`config.mk`:
```
export PLATFORM = asap7
export DESIGN_NAME = brick_hit_handler
export DESIGN_NICKNAME = d
export VERILOG_FILES = /design/src/rtl/brick_hit_handler.sv
export SDC_FILE = /design/constraint.sdc
export NUM_CORES = 1
export LEC_CHECK = 0
export ABC_AREA = 1
export ABC_CLOCK_PERIOD_IN_PS = 200
export BUFFER_PORTS_ARGS = -buffer_cell BUFx2_ASAP7_75t_R
export CAP_MARGIN = 20
export CORE_MARGIN = 1
export CORE_UTILIZATION = 50
export CORNER = BC
export DETAILED_ROUTE_END_ITERATION = 7
export PLACE_DENSITY = 0.77
export SLEW_MARGIN = 40
export SYNTH_ARGS = -nofsm -noshare
export SYNTH_HDL_FRONTEND = slang
export SYNTH_SLANG_ARGS = --single-unit
```
`constraint.sdc`:
```
# times in ps, capacitances in fF
create_clock -name clk -period 200 [get_ports clk]
set_clock_uncertainty 10 [all_clocks]
set_input_delay 40 -clock clk [delete_from_list [all_inputs] [get_ports clk]]
set_output_delay 40 -clock clk [all_outputs]
set_load 2 [all_outputs]
```
`src/rtl/brick_hit_handler.sv`:
```
// Turns collision-detector overlap flags into brick hits, ball reflects and score.
// The PLAY/COOLDOWN/CLEARED sequencing makes one overlap produce exactly one hit.
module brick_hit_handler #(
  parameter int NUM_BLOCKS = 10,
  parameter int COOLDOWN   = 4,
  parameter int SCORE_W    = 8,
  parameter int POINTS     = 1
) (
  input  logic                  clk,
  input  logic                  rst,
  input  logic                  frame_tick,
  input  logic                  collide_paddle,
  input  logic [NUM_BLOCKS-1:0] collide_block,
  input  logic                  restart,
  output logic [NUM_BLOCKS-1:0] alive,
  output logic                  flip_y,
  output logic                  hit_valid,
  output logic [3:0]            hit_idx,
  output logic [SCORE_W-1:0]    score,
  output logic                  level_clear
);

  localparam int CNT_W = (COOLDOWN > 0) ? $clog2(COOLDOWN + 1) : 1;

  localparam logic [1:0] ST_PLAY     = 2'd0;
  localparam logic [1:0] ST_COOLDOWN = 2'd1;
  localparam logic [1:0] ST_CLEARED  = 2'd2;

  localparam logic [NUM_BLOCKS-1:0] ALL_ALIVE  = {NUM_BLOCKS{1'b1}};
  localparam logic [NUM_BLOCKS-1:0] NONE_ALIVE = {NUM_BLOCKS{1'b0}};
  localparam logic [NUM_BLOCKS-1:0] ONE_HOT_0  = {{(NUM_BLOCKS-1){1'b0}}, 1'b1};
  localparam logic [SCORE_W-1:0]    SCORE_MAX  = {SCORE_W{1'b1}};
  localparam logic [SCORE_W:0]      POINTS_EXT = (SCORE_W+1)'(POINTS);
  localparam logic [CNT_W-1:0]      CNT_LOAD   = CNT_W'(COOLDOWN);
  localparam logic [CNT_W-1:0]      CNT_ZERO   = {CNT_W{1'b0}};
  localparam logic [CNT_W-1:0]      CNT_ONE    = CNT_W'(1);

  // Lowest set bit wins, so simultaneous overlaps destroy only the lowest block.
  function automatic logic [3:0] lowest_idx(input logic [NUM_BLOCKS-1:0] v);
    logic [3:0] idx;
    idx = 4'd0;
    for (int i = NUM_BLOCKS - 1; i >= 0; i--) begin
      if (v[i]) begin
        idx = 4'(i);
      end else begin
        idx = idx;
      end
    end
    return idx;
  endfunction

  function automatic logic [SCORE_W-1:0] sat_add(input logic [SCORE_W-1:0] s);
    logic [SCORE_W:0] sum;
    sum = {1'b0, s} + POINTS_EXT;
    if (sum > {1'b0, SCORE_MAX}) begin
      return SCORE_MAX;
    end else begin
      return sum[SCORE_W-1:0];
    end
  endfunction

  logic [1:0]            state_r,       state_nx_s;
  logic [CNT_W-1:0]      cnt_r,         cnt_nx_s;
  logic [NUM_BLOCKS-1:0] alive_r,       alive_nx_s;
  logic [SCORE_W-1:0]    score_r,       score_nx_s;
  logic                  flip_y_r,      flip_y_nx_s;
  logic                  hit_valid_r,   hit_valid_nx_s;
  logic [3:0]            hit_idx_r,     hit_idx_nx_s;
  logic                  level_clear_r, level_clear_nx_s;
  logic [NUM_BLOCKS-1:0] masked_s;
  logic [3:0]            hit_sel_s;

  assign masked_s  = collide_block & alive_r;
  assign hit_sel_s = lowest_idx(masked_s);

  // Next-state and next-output decode.
  always_comb begin
    state_nx_s     = state_r;
    cnt_nx_s       = cnt_r;
    alive_nx_s     = alive_r;
    score_nx_s     = score_r;
    flip_y_nx_s    = 1'b0;
    hit_valid_nx_s = 1'b0;
    hit_idx_nx_s   = hit_idx_r;
    case (state_r)
      ST_PLAY: begin
        if (masked_s != NONE_ALIVE) begin
          alive_nx_s     = alive_r & ~(ONE_HOT_0 << hit_sel_s);
          hit_idx_nx_s   = hit_sel_s;
          hit_valid_nx_s = 1'b1;
          flip_y_nx_s    = 1'b1;
          score_nx_s     = sat_add(score_r);
          cnt_nx_s       = CNT_LOAD;
          state_nx_s     = ST_COOLDOWN;
        end else if (collide_paddle) begin
          flip_y_nx_s = 1'b1;
          cnt_nx_s    = CNT_LOAD;
          state_nx_s  = ST_COOLDOWN;
        end else begin
          state_nx_s = ST_PLAY;
        end
      end
      ST_COOLDOWN: begin
        // Exit is judged on the registered count, so a zero load leaves one cycle later.
        if (cnt_r == CNT_ZERO) begin
          if (alive_r == NONE_ALIVE) begin
            state_nx_s = ST_CLEARED;
          end else begin
            state_nx_s = ST_PLAY;
          end
        end else if (frame_tick) begin
          cnt_nx_s = cnt_r - CNT_ONE;
        end else begin
          cnt_nx_s = cnt_r;
        end
      end
      ST_CLEARED: begin
        if (restart) begin
          alive_nx_s = ALL_ALIVE;
          state_nx_s = ST_PLAY;
        end else begin
          state_nx_s = ST_CLEARED;
        end
      end
      default: begin
        state_nx_s = ST_PLAY;
        cnt_nx_s   = CNT_ZERO;
      end
    endcase
    level_clear_nx_s = (state_nx_s == ST_CLEARED);
  end

  // State and output registers with synchronous reset.
  always_ff @(posedge clk) begin
    if (rst) begin
      state_r       <= ST_PLAY;
      cnt_r         <= CNT_ZERO;
      alive_r       <= ALL_ALIVE;
      score_r       <= {SCORE_W{1'b0}};
      flip_y_r      <= 1'b0;
      hit_valid_r   <= 1'b0;
      hit_idx_r     <= 4'd0;
      level_clear_r <= 1'b0;
    end else begin
      state_r       <= state_nx_s;
      cnt_r         <= cnt_nx_s;
      alive_r       <= alive_nx_s;
      score_r       <= score_nx_s;
      flip_y_r      <= flip_y_nx_s;
      hit_valid_r   <= hit_valid_nx_s;
      hit_idx_r     <= hit_idx_nx_s;
      level_clear_r <= level_clear_nx_s;
    end
  end

  assign alive       = alive_r;
  assign flip_y      = flip_y_r;
  assign hit_valid   = hit_valid_r;
  assign hit_idx     = hit_idx_r;
  assign score       = score_r;
  assign level_clear = level_clear_r;

endmodule
```
After elaboration in Yosys (flattened, before gate mapping)

Index checks and enable logic that the tools add are counted.

Register bits: 30
Input bits: 15
Output and inout bits: 25
Word-level logic and storage cells: 62

$add $sub $neg: 2
$lt $le $gt $ge: 1
Eq/ne operators: 8
Shift-type cells: 1
Mux-type cells: 28
Bitwise logic cells: 5
Reductions and logical operators: 9

Operators with widths:

| cell                 | number |
|---|---|
| $mux 4               | 10 |
| $and 10x10->10       | 2 |
| $mux 10              | 2 |
| $pmux 10 s2          | 1 |
| $mux 3               | 4 |
| $logic_not 10->1     | 1 |
| $not 10->10          | 1 |
| $reduce_bool 10->1   | 1 |
| $shl 1x4->10 const A | 1 |
| $add 8x1->9 const B  | 1 |
| $gt 9x8->1 const B   | 1 |
| $pmux 3 s3           | 1 |
| $mux 8               | 1 |
| $ne 2x2->1 const B   | 4 |
| $mux 2               | 3 |
| $pmux 2 s3           | 1 |
| $mux 1               | 5 |
| $eq 2x2->1 const B   | 2 |
| $reduce_and 4->1     | 1 |
| $logic_not 3->1      | 1 |
| $ne 3x3->1 const B   | 1 |
| $reduce_and 3->1     | 1 |
| $sub 3x1->3 const B  | 1 |
| $eq 2x1->1 const B   | 1 |
| other kinds (5)      | 6 |

Depth between registers and ports, before layout

Gate-level depths: netlist of run 1.

Depth in word-level cells: 16
Gate-level depth with buffers: 13
Gate-level depth less buffers: 12

Worst setup path after synthesis of run 1

Ideal clock, no wire load.

Kind: flip-flop to flip-flop
Start: reg alive_r[0], in the netlist alive[0]
End: reg score_r[2], in the netlist score[2]
Setup time: 15.1 ps
Arrival: 189.6 ps
Required time: 174.9 ps
Path slack: -14.6 ps
Cell stages (with the launch flop): 12
Buffers on the path: 1
Period minus slack after synthesis: 214.6 ps
Path through: DFFHQNx1 -> INVx4 -> NAND2x2 -> INVx3 -> NOR2x2 -> NAND2x2 -> NOR2x1 -> AOI21x1 -> BUFx6f -> NAND2x2 -> XOR2x2 -> OA21x2

Word-level cells in the longest chain between the ends: 3

RTL lines:

| item                       | RTL line | RTL |
|---|---|---|
| start, declared            | 64       | `logic [NUM_BLOCKS-1:0] alive_r, alive_nx_s;` |
| start signal, assigned     | 147      | `alive_r <= alive_nx_s;` |
| $and 10x10->10             | 73       | `assign masked_s = collide_block & alive_r;` |
| $reduce_bool 10->1         | 87       | `if (masked_s != NONE_ALIVE) begin` |
| $reduce_and 2->1 (no line) | --       |  |
| end signal, assigned       | 139      | `score_r <= {SCORE_W{1'b0}};` |
| end signal, assigned       | 148      | `score_r <= score_nx_s;` |
| end, declared              | 65       | `logic [SCORE_W-1:0] score_r, score_nx_s;` |

No other way between the ends.
A chain may end at the register's enable or synchronous reset.

Worst setup path after layout of run 1

Start: reg alive_r[5], in the netlist alive[5]
End: reg cnt_r[2]

Word-level cells in the longest chain between the ends: 4
Elaborated cells on any way between the ends: 6
Those cells by class: eq/ne (1); mux (2); bitwise (1); reduce/logical (2)

RTL lines:

| item                                                            | RTL line | RTL |
|---|---|---|
| $and 10x10->10 *                                                | 73       |  |
| $reduce_bool 10->1 *                                            | 87       |  |
| $ne 3x3->1 (no line) / $mux 3 (equally long branches)           | --       |  |
| $reduce_and 4->1 (no line) / $pmux 3 s3 (equally long branches) | --       |  |
| end signal, assigned                                            | 146      | `cnt_r <= cnt_nx_s;` |
| end, declared                                                   | 63       | `logic [CNT_W-1:0] cnt_r, cnt_nx_s;` |

Mark *: on every way between the ends. The rest lies on a longest branch, timed or not.

==> results_dict.tcl, run 1 <==
set metrics [dict create \
    r2r_setup_slack_ps -12 \
    slew_headroom_pct 82.5 \
    power_switching_mw 0.261 \
    drtIter0Drc 30 \
    leakagePower_nw 25.0 \
    rows 26 \
    fmax_mhz 4730 \
    start_util_pct 52.1 \
    reg2reg_to "cnt_r[2]" \
    yosys.area.top_type_share_pct 31.9 \
    cts_buffer_depth 2 \
    h-tree-depth 2 \
    critPathCaptureType "flop" \
    wl_microns 513 \
    clock_latency_ps 37 \
    finalWorstSetupSlack_ps -11.6 \
    final_common_cell "BUFx3" \
    grt_max_degree 12 \
    r2r_start "alive[5]" \
    drc 0 \
    fill_cells 258 \
    clock-root-buffer "BUFx2" \
    synthToLayoutAreaGrowth_pct 39.6 \
    cts_buffers 5 \
    pwr-share-comb_pct 38.9 \
    crit_path_max_fanout 5 \
    wl_per_cell_microns 1.35 \
    grt_pass1_vias 2046 \
    synth_nets 244 \
    power.total_mw 0.849 \
    worstSetupStartpoint "alive[5]" \
    clkPwrFrac_pct 29.6 \
    period_minus_slack_ps 212 \
    port_buffers 39 \
    finalSetupViolCount 13 \
    violations "setup timing" \
    grtUsageTotal_pct 7.71 \
    gr-total-overflow 0 \
    final_area_sq_um 37.0 \
    fp.dieH_microns 9.28 \
    cts.sinks 29 \
    rr_worst_depth 12 \
    core_area_sq_um 50.8 \
    yosysWarningCount 1 \
    cp-start-kind "flop" \
    cts_tree "built" \
    p_sw_share_pct 30.8 \
    path_clk_slew_ps 22 \
    ys_ff_latch 29 \
    maxCapViolations 0 \
    critical_path_class "flop to flop" \
    ff_latch_area_sq_um 8.46 \
    hold_class "primary input to flop" \
    syn_inst 229 \
    multiInputGateArea_sq_um 15.0 \
    finalHoldViolCount 0 \
    status "finished, violations left" \
    place_congestion 0.501 \
    die_w_microns 9.28 \
    dieArea_sq_um 86.0 \
    synth_area_leaders "DFFHQNx1 (32%), INVx1 (7.6%), NAND2x1 (7.6%)" \
    placed_area_sq_um 34.2 \
    powerDensity_nw_per_um2 22900 \
    worstHoldStart "rst" \
    grt_pass1_wl_microns 840 \
    required_ps 218 \
    seq_area_frac_synth_pct 31.9 \
    syn_avg_cell_area_sq_um 0.116 \
    layout-drive-gt1-share_pct 47.3 \
    synth_area_sq_um 26.5 \
    antenna_cells 0 \
    cts_hold_buffers 0 \
    crit_arrival_ps 229 \
    fin_crit_sh_pct 106 \
    synth_largest_area_cell "DFFHQNx1" \
    whs_path_depth 3 \
    place_hpwl_microns 414 \
    internal-power_mw 0.588 \
    vias_per_cell 5.51 \
    drtPass1Iterations 2 \
    nets 342 \
    yosysUniqueCellTypes 30 \
    num_vias 2095 \
    layout_common_cells "BUFx3 (52), INVx1 (44), BUFx2 (44)" \
    post-route-util_pct 72.8 \
    ios 40 \
    whs_endpoint "score[5]" \
    tightest_slew_ps 55.9 \
    timing_max_transition_violations_final 0 \
    rsz0062_at_grt "true" \
    seqPwrFrac_pct 31.5 \
    ir_worst_vdd_uv 6330 \
    ant_nets 0 \
]
## logic make-up after synthesis
logic type,synth area share [%]
AND/OR/NAND/NOR,29.5
buffers and inverters,11.7
flip-flops,31.9
AO/OA/AOI/OAI,22.5
XOR/XNOR,4.35
## cell usage after synthesis (all sizes together)
| master | n |
|---|---|
| NOR2 | 24 |
| NAND3 | 1 |
| AND4 | 2 |
| XOR2 | 7 |
| OR3 | 1 |
| AO21 | 12 |
| AND5 | 1 |
| OA21 | 12 |
| AOI211 | 1 |
| DFFHQN | 29 |
| AND2 | 7 |
| INV | 57 |
| OAI21 | 16 |
| OR4 | 1 |
| AOI21 | 13 |
| AND3 | 6 |
| BUF | 4 |
| NOR3 | 4 |
| OA211 | 1 |
| OR2 | 1 |
| NAND2 | 29 |
## layer usage
metal | wire, microns | vias up | share of wire (%) | track usage, %
M5 | 20 | 0 | 3.9 | 2.81
M4 | 42 | 30 | 8.2 | 2.55
M7 | 0 | - | 0 | 0
M6 | 0 | 0 | 0 | 0
M2 | 190 | 1072 | 37 | 16.3
M3 | 259 | 97 | 50 | 15.7
M1 | - | 896 | - | -
## sequential cells by signal, summed over array words and instances, names as in the netlist
| signal | count |
|---|---|
| hit_idx | 4 |
| cnt_r | 3 |
| alive | 10 |
| flip_y | 1 |
| state_r | 2 |
| score | 8 |
| hit_valid | 1 |
## power groups by stage
stage               Clock (mW)  Sequential (mW)  Combinational, mW
floorplan                    0            0.280              0.209
finish                   0.251            0.268              0.330
CTS                      0.253            0.268              0.319
global route             0.259            0.269              0.344
global placement             0            0.277              0.294
detailed placement           0            0.277              0.298
## worst max path at each step
stage / endpoint / slack, ps / cells after the start
after global routing: cnt_r[0] / -18 / 12
after floorplan: score[2] / -13 / 11
after global placement: cnt_r[0] / -28 / 14
after detailed placement: cnt_r[2] / -31 / 14
final: cnt_r[2] / -12 / 12
after CTS: cnt_r[2] / -9 / 12
## timing repair
item,in CTS,in global routing
setup endpoints to repair,18,23
hold endpoints to repair,0,0
setup buffers,8,8
resized for setup,2,1
cloned,0,0
pin swaps,12,14
## through the flow
stage               setup WS (ps)  hold slack [ps]  cells  setup TNS (ps)
floorplan                   -13.5             28.9    229           -61.9
global placement            -28.0             30.3    357            -358
detailed placement          -30.7             30.6    357            -406
CTS                         -9.20             15.9    373           -46.6
global route                -18.4             14.9    380            -160
finish                      -11.6             16.6    380           -56.3
## final cells by class
| type | instances | area share, % |
|---|---|---|
| repair buffers | 95 | 21.6 |
| multi-input cells | 139 | 40.6 |
| clock buffers | 8 | 3.43 |
| well taps | 52 | 4.10 |
| flip-flops and latches | 29 | 22.9 |
| inverters | 57 | 7.45 |
## critical path, stage by stage (launching register included)
cell	delay, ps
DFFHQNx1	45
NOR2x1	16
INVx2	11
NAND2x2	9
NOR2x2	9
INVx2	5
NOR2x1	8
AOI21x1	13
BUFx6f	18
OR3x2	28
INVx2	10
NAND2x1	8
AOI21x1	9
Power figures use the tool's default switching activity.
==> inputs of run 2 (changes only) <==
--- a/config.mk
+++ b/config.mk
@@ -12,6 +12,7 @@
 export CORE_MARGIN = 1
 export CORE_UTILIZATION = 50
 export CORNER = BC
+export CTS_BUF_LIST = BUFx8_ASAP7_75t_R
 export DETAILED_ROUTE_END_ITERATION = 7
 export PLACE_DENSITY = 0.77
 export SLEW_MARGIN = 40
==> run 2 against run 1 <==
  * Register-to-register slack improved by 2 ps
  * The run still ends with setup timing unresolved
  * Combinational power decreased by 2%
  * Sequential power about the same
  * Core utilization decreased by 0.69 points
  * Critical endpoint unchanged
  * Via count decreased by 0.29%
  * Power decreased by 5.7%
==> results_dict.tcl, run 2 (synthesis gave the netlist of run 1 again) <==
set metrics [dict create \
    status "finished, violations left" \
    violations "setup timing" \
    tightest_slew_ps 57.6 \
    place_hpwl_microns 414 \
    required_ps 216 \
    antenna_cells 0 \
    layout-drive-gt1-share_pct 47.5 \
    num_vias 2089 \
    finalSetupViolCount 9 \
    grt_pass1_wl_microns 843 \
    cts.sinks 29 \
    wl_per_cell_microns 1.34 \
    h-tree-depth 2 \
    wl_microns 506 \
    drtIter0Drc 17 \
    whs_path_depth 3 \
    ios 40 \
    largest_register_ffs 10 \
    clock-root-buffer "BUFx8" \
    critPathCaptureType "flop" \
    grt_max_degree 12 \
    maxCapViolations 0 \
    powerDensity_nw_per_um2 21800 \
    ir_worst_vdd_uv 6390 \
    reg2reg_to "cnt_r[2]" \
    rows 26 \
    vias_per_cell 5.53 \
    core_area_sq_um 50.8 \
    crit_arrival_ps 226 \
    multiInputGateArea_sq_um 15.1 \
    worstHoldStart "rst" \
    grtUsageTotal_pct 7.68 \
    final_area_sq_um 36.6 \
    rsz0062_at_grt "true" \
    cts_tree "built" \
    fmax_mhz 4770 \
    rr_worst_depth 12 \
    cp-start-kind "flop" \
    dieArea_sq_um 86.0 \
    gr-total-overflow 0 \
    cpPeakStageDelay_ps 44 \
    final_common_cell "BUFx3" \
    cts_buffers 5 \
    fin_setup_tns_ps -41.1 \
    fin_crit_sh_pct 105 \
    finalWorstSetupSlack_ps -9.48 \
    r2r_setup_slack_ps -9 \
    layout_common_cells "BUFx3 (51), INVx1 (44), BUFx2 (39)" \
    r2r_start "alive[3]" \
    post-route-util_pct 72.1 \
    final_cells 378 \
    path_cells "INVx3 > NAND2x2 > INVx2 > NOR2x2 > NAND2x2 > NOR2x1 > AOI21x1 > BUFx6f > OR3x2 > INVx2 > NAND2x1 > AOI21x1" \
    synthToLayoutAreaGrowth_pct 38.3 \
    hold_class "primary input to flop" \
    critical_path_class "flop to flop" \
    period_minus_slack_ps 209 \
    drc 0 \
    timing_max_transition_violations_final 0 \
    port_buffers 39 \
    clock_latency_ps 36 \
    dp_slack_ps -30.7 \
    path_clk_slew_ps 11 \
    ant_nets 0 \
    fill_cells 272 \
    start_util_pct 52.1 \
    leakagePower_nw 24.6 \
    slew_headroom_pct 82.0 \
    place_congestion 0.501 \
    nets 340 \
    cts_buffer_depth 2 \
    finalHoldViolCount 0 \
    cp_slowest_cell "DFFHQNx1" \
    crit_path_max_fanout 5 \
    grt_pass1_vias 2061 \
    dp.cells 357 \
    die_w_microns 9.28 \
    ff_latch_area_sq_um 8.46 \
    whs_endpoint "score[5]" \
    drtPass1Iterations 2 \
    fp.dieH_microns 9.28 \
    placed_area_sq_um 34.2 \
]
==> run 2: changes by cell type in the layout (fill, tap and decap cells not counted), sizes merged <==
cell and change:
BUF -5, INV +3
==> run 2: worst max-delay path: cells and delay by family, from the launching register on <==
kind            cells  cell delay, ps
flops               1              44
simple gates        6              76
buf+inv             4              45
compound gates      2              22
==> run 2: through the flow <==
step,power (mW),hold slack [ps]
floorplan,0.489,28.9
global placement,0.571,30.3
detailed placement,0.574,30.6
CTS,0.796,20.5
global route,0.823,20.4
finish,0.800,20.5
==> run 2: repair_timing <==
item,CTS,global route
hold buffers,0,0
setup endpoints to repair,18,19
pin swaps,14,15
gates resized for setup,1,3
hold endpoints to repair,0,0
setup buffers,12,5
==> run 2: area by class of cell <==
type                       count  share of cell area [%]
clock buffer                   5                    2.39
multi-input combinational    139                    41.2
clock inverter                 3                   0.557
tap                           52                    4.14
timing repair buffer          93                    21.1
inverter                      57                    7.52
sequential                    29                    23.1
==> run 2: worst max path at each step <==
stage | startpoint | end | cells after the start | slack, ps
floorplan | alive[0] | score[2] | 11 | -13
detailed placement | collide_block[6] | cnt_r[2] | 14 | -31
finish | alive[3] | cnt_r[2] | 12 | -9
global placement | collide_block[5] | cnt_r[0] | 14 | -28
global route | alive[3] | cnt_r[0] | 12 | -14
CTS | alive[3] | cnt_r[2] | 12 | -7
==> run 2: where the power goes <==
| group | switching, mW | internal, mW | total, mW |
|---|---|---|---|
| Sequential | 0.0142 | 0.256 | 0.270 |
| Clock | 0.0880 | 0.119 | 0.207 |
| Combinational | 0.160 | 0.162 | 0.322 |
| Total | 0.262 | 0.537 | 0.800 |
==> run 2: per-layer routing <==
layer | GRT usage, % | wire, microns | up-vias
M7 | 0 | 0 | -
M6 | 0 | 0 | 0
M5 | 2.66 | 22 | 0
M4 | 2.60 | 41 | 32
M3 | 15.6 | 253 | 103
M2 | 16.4 | 188 | 1062
M1 | - | - | 892
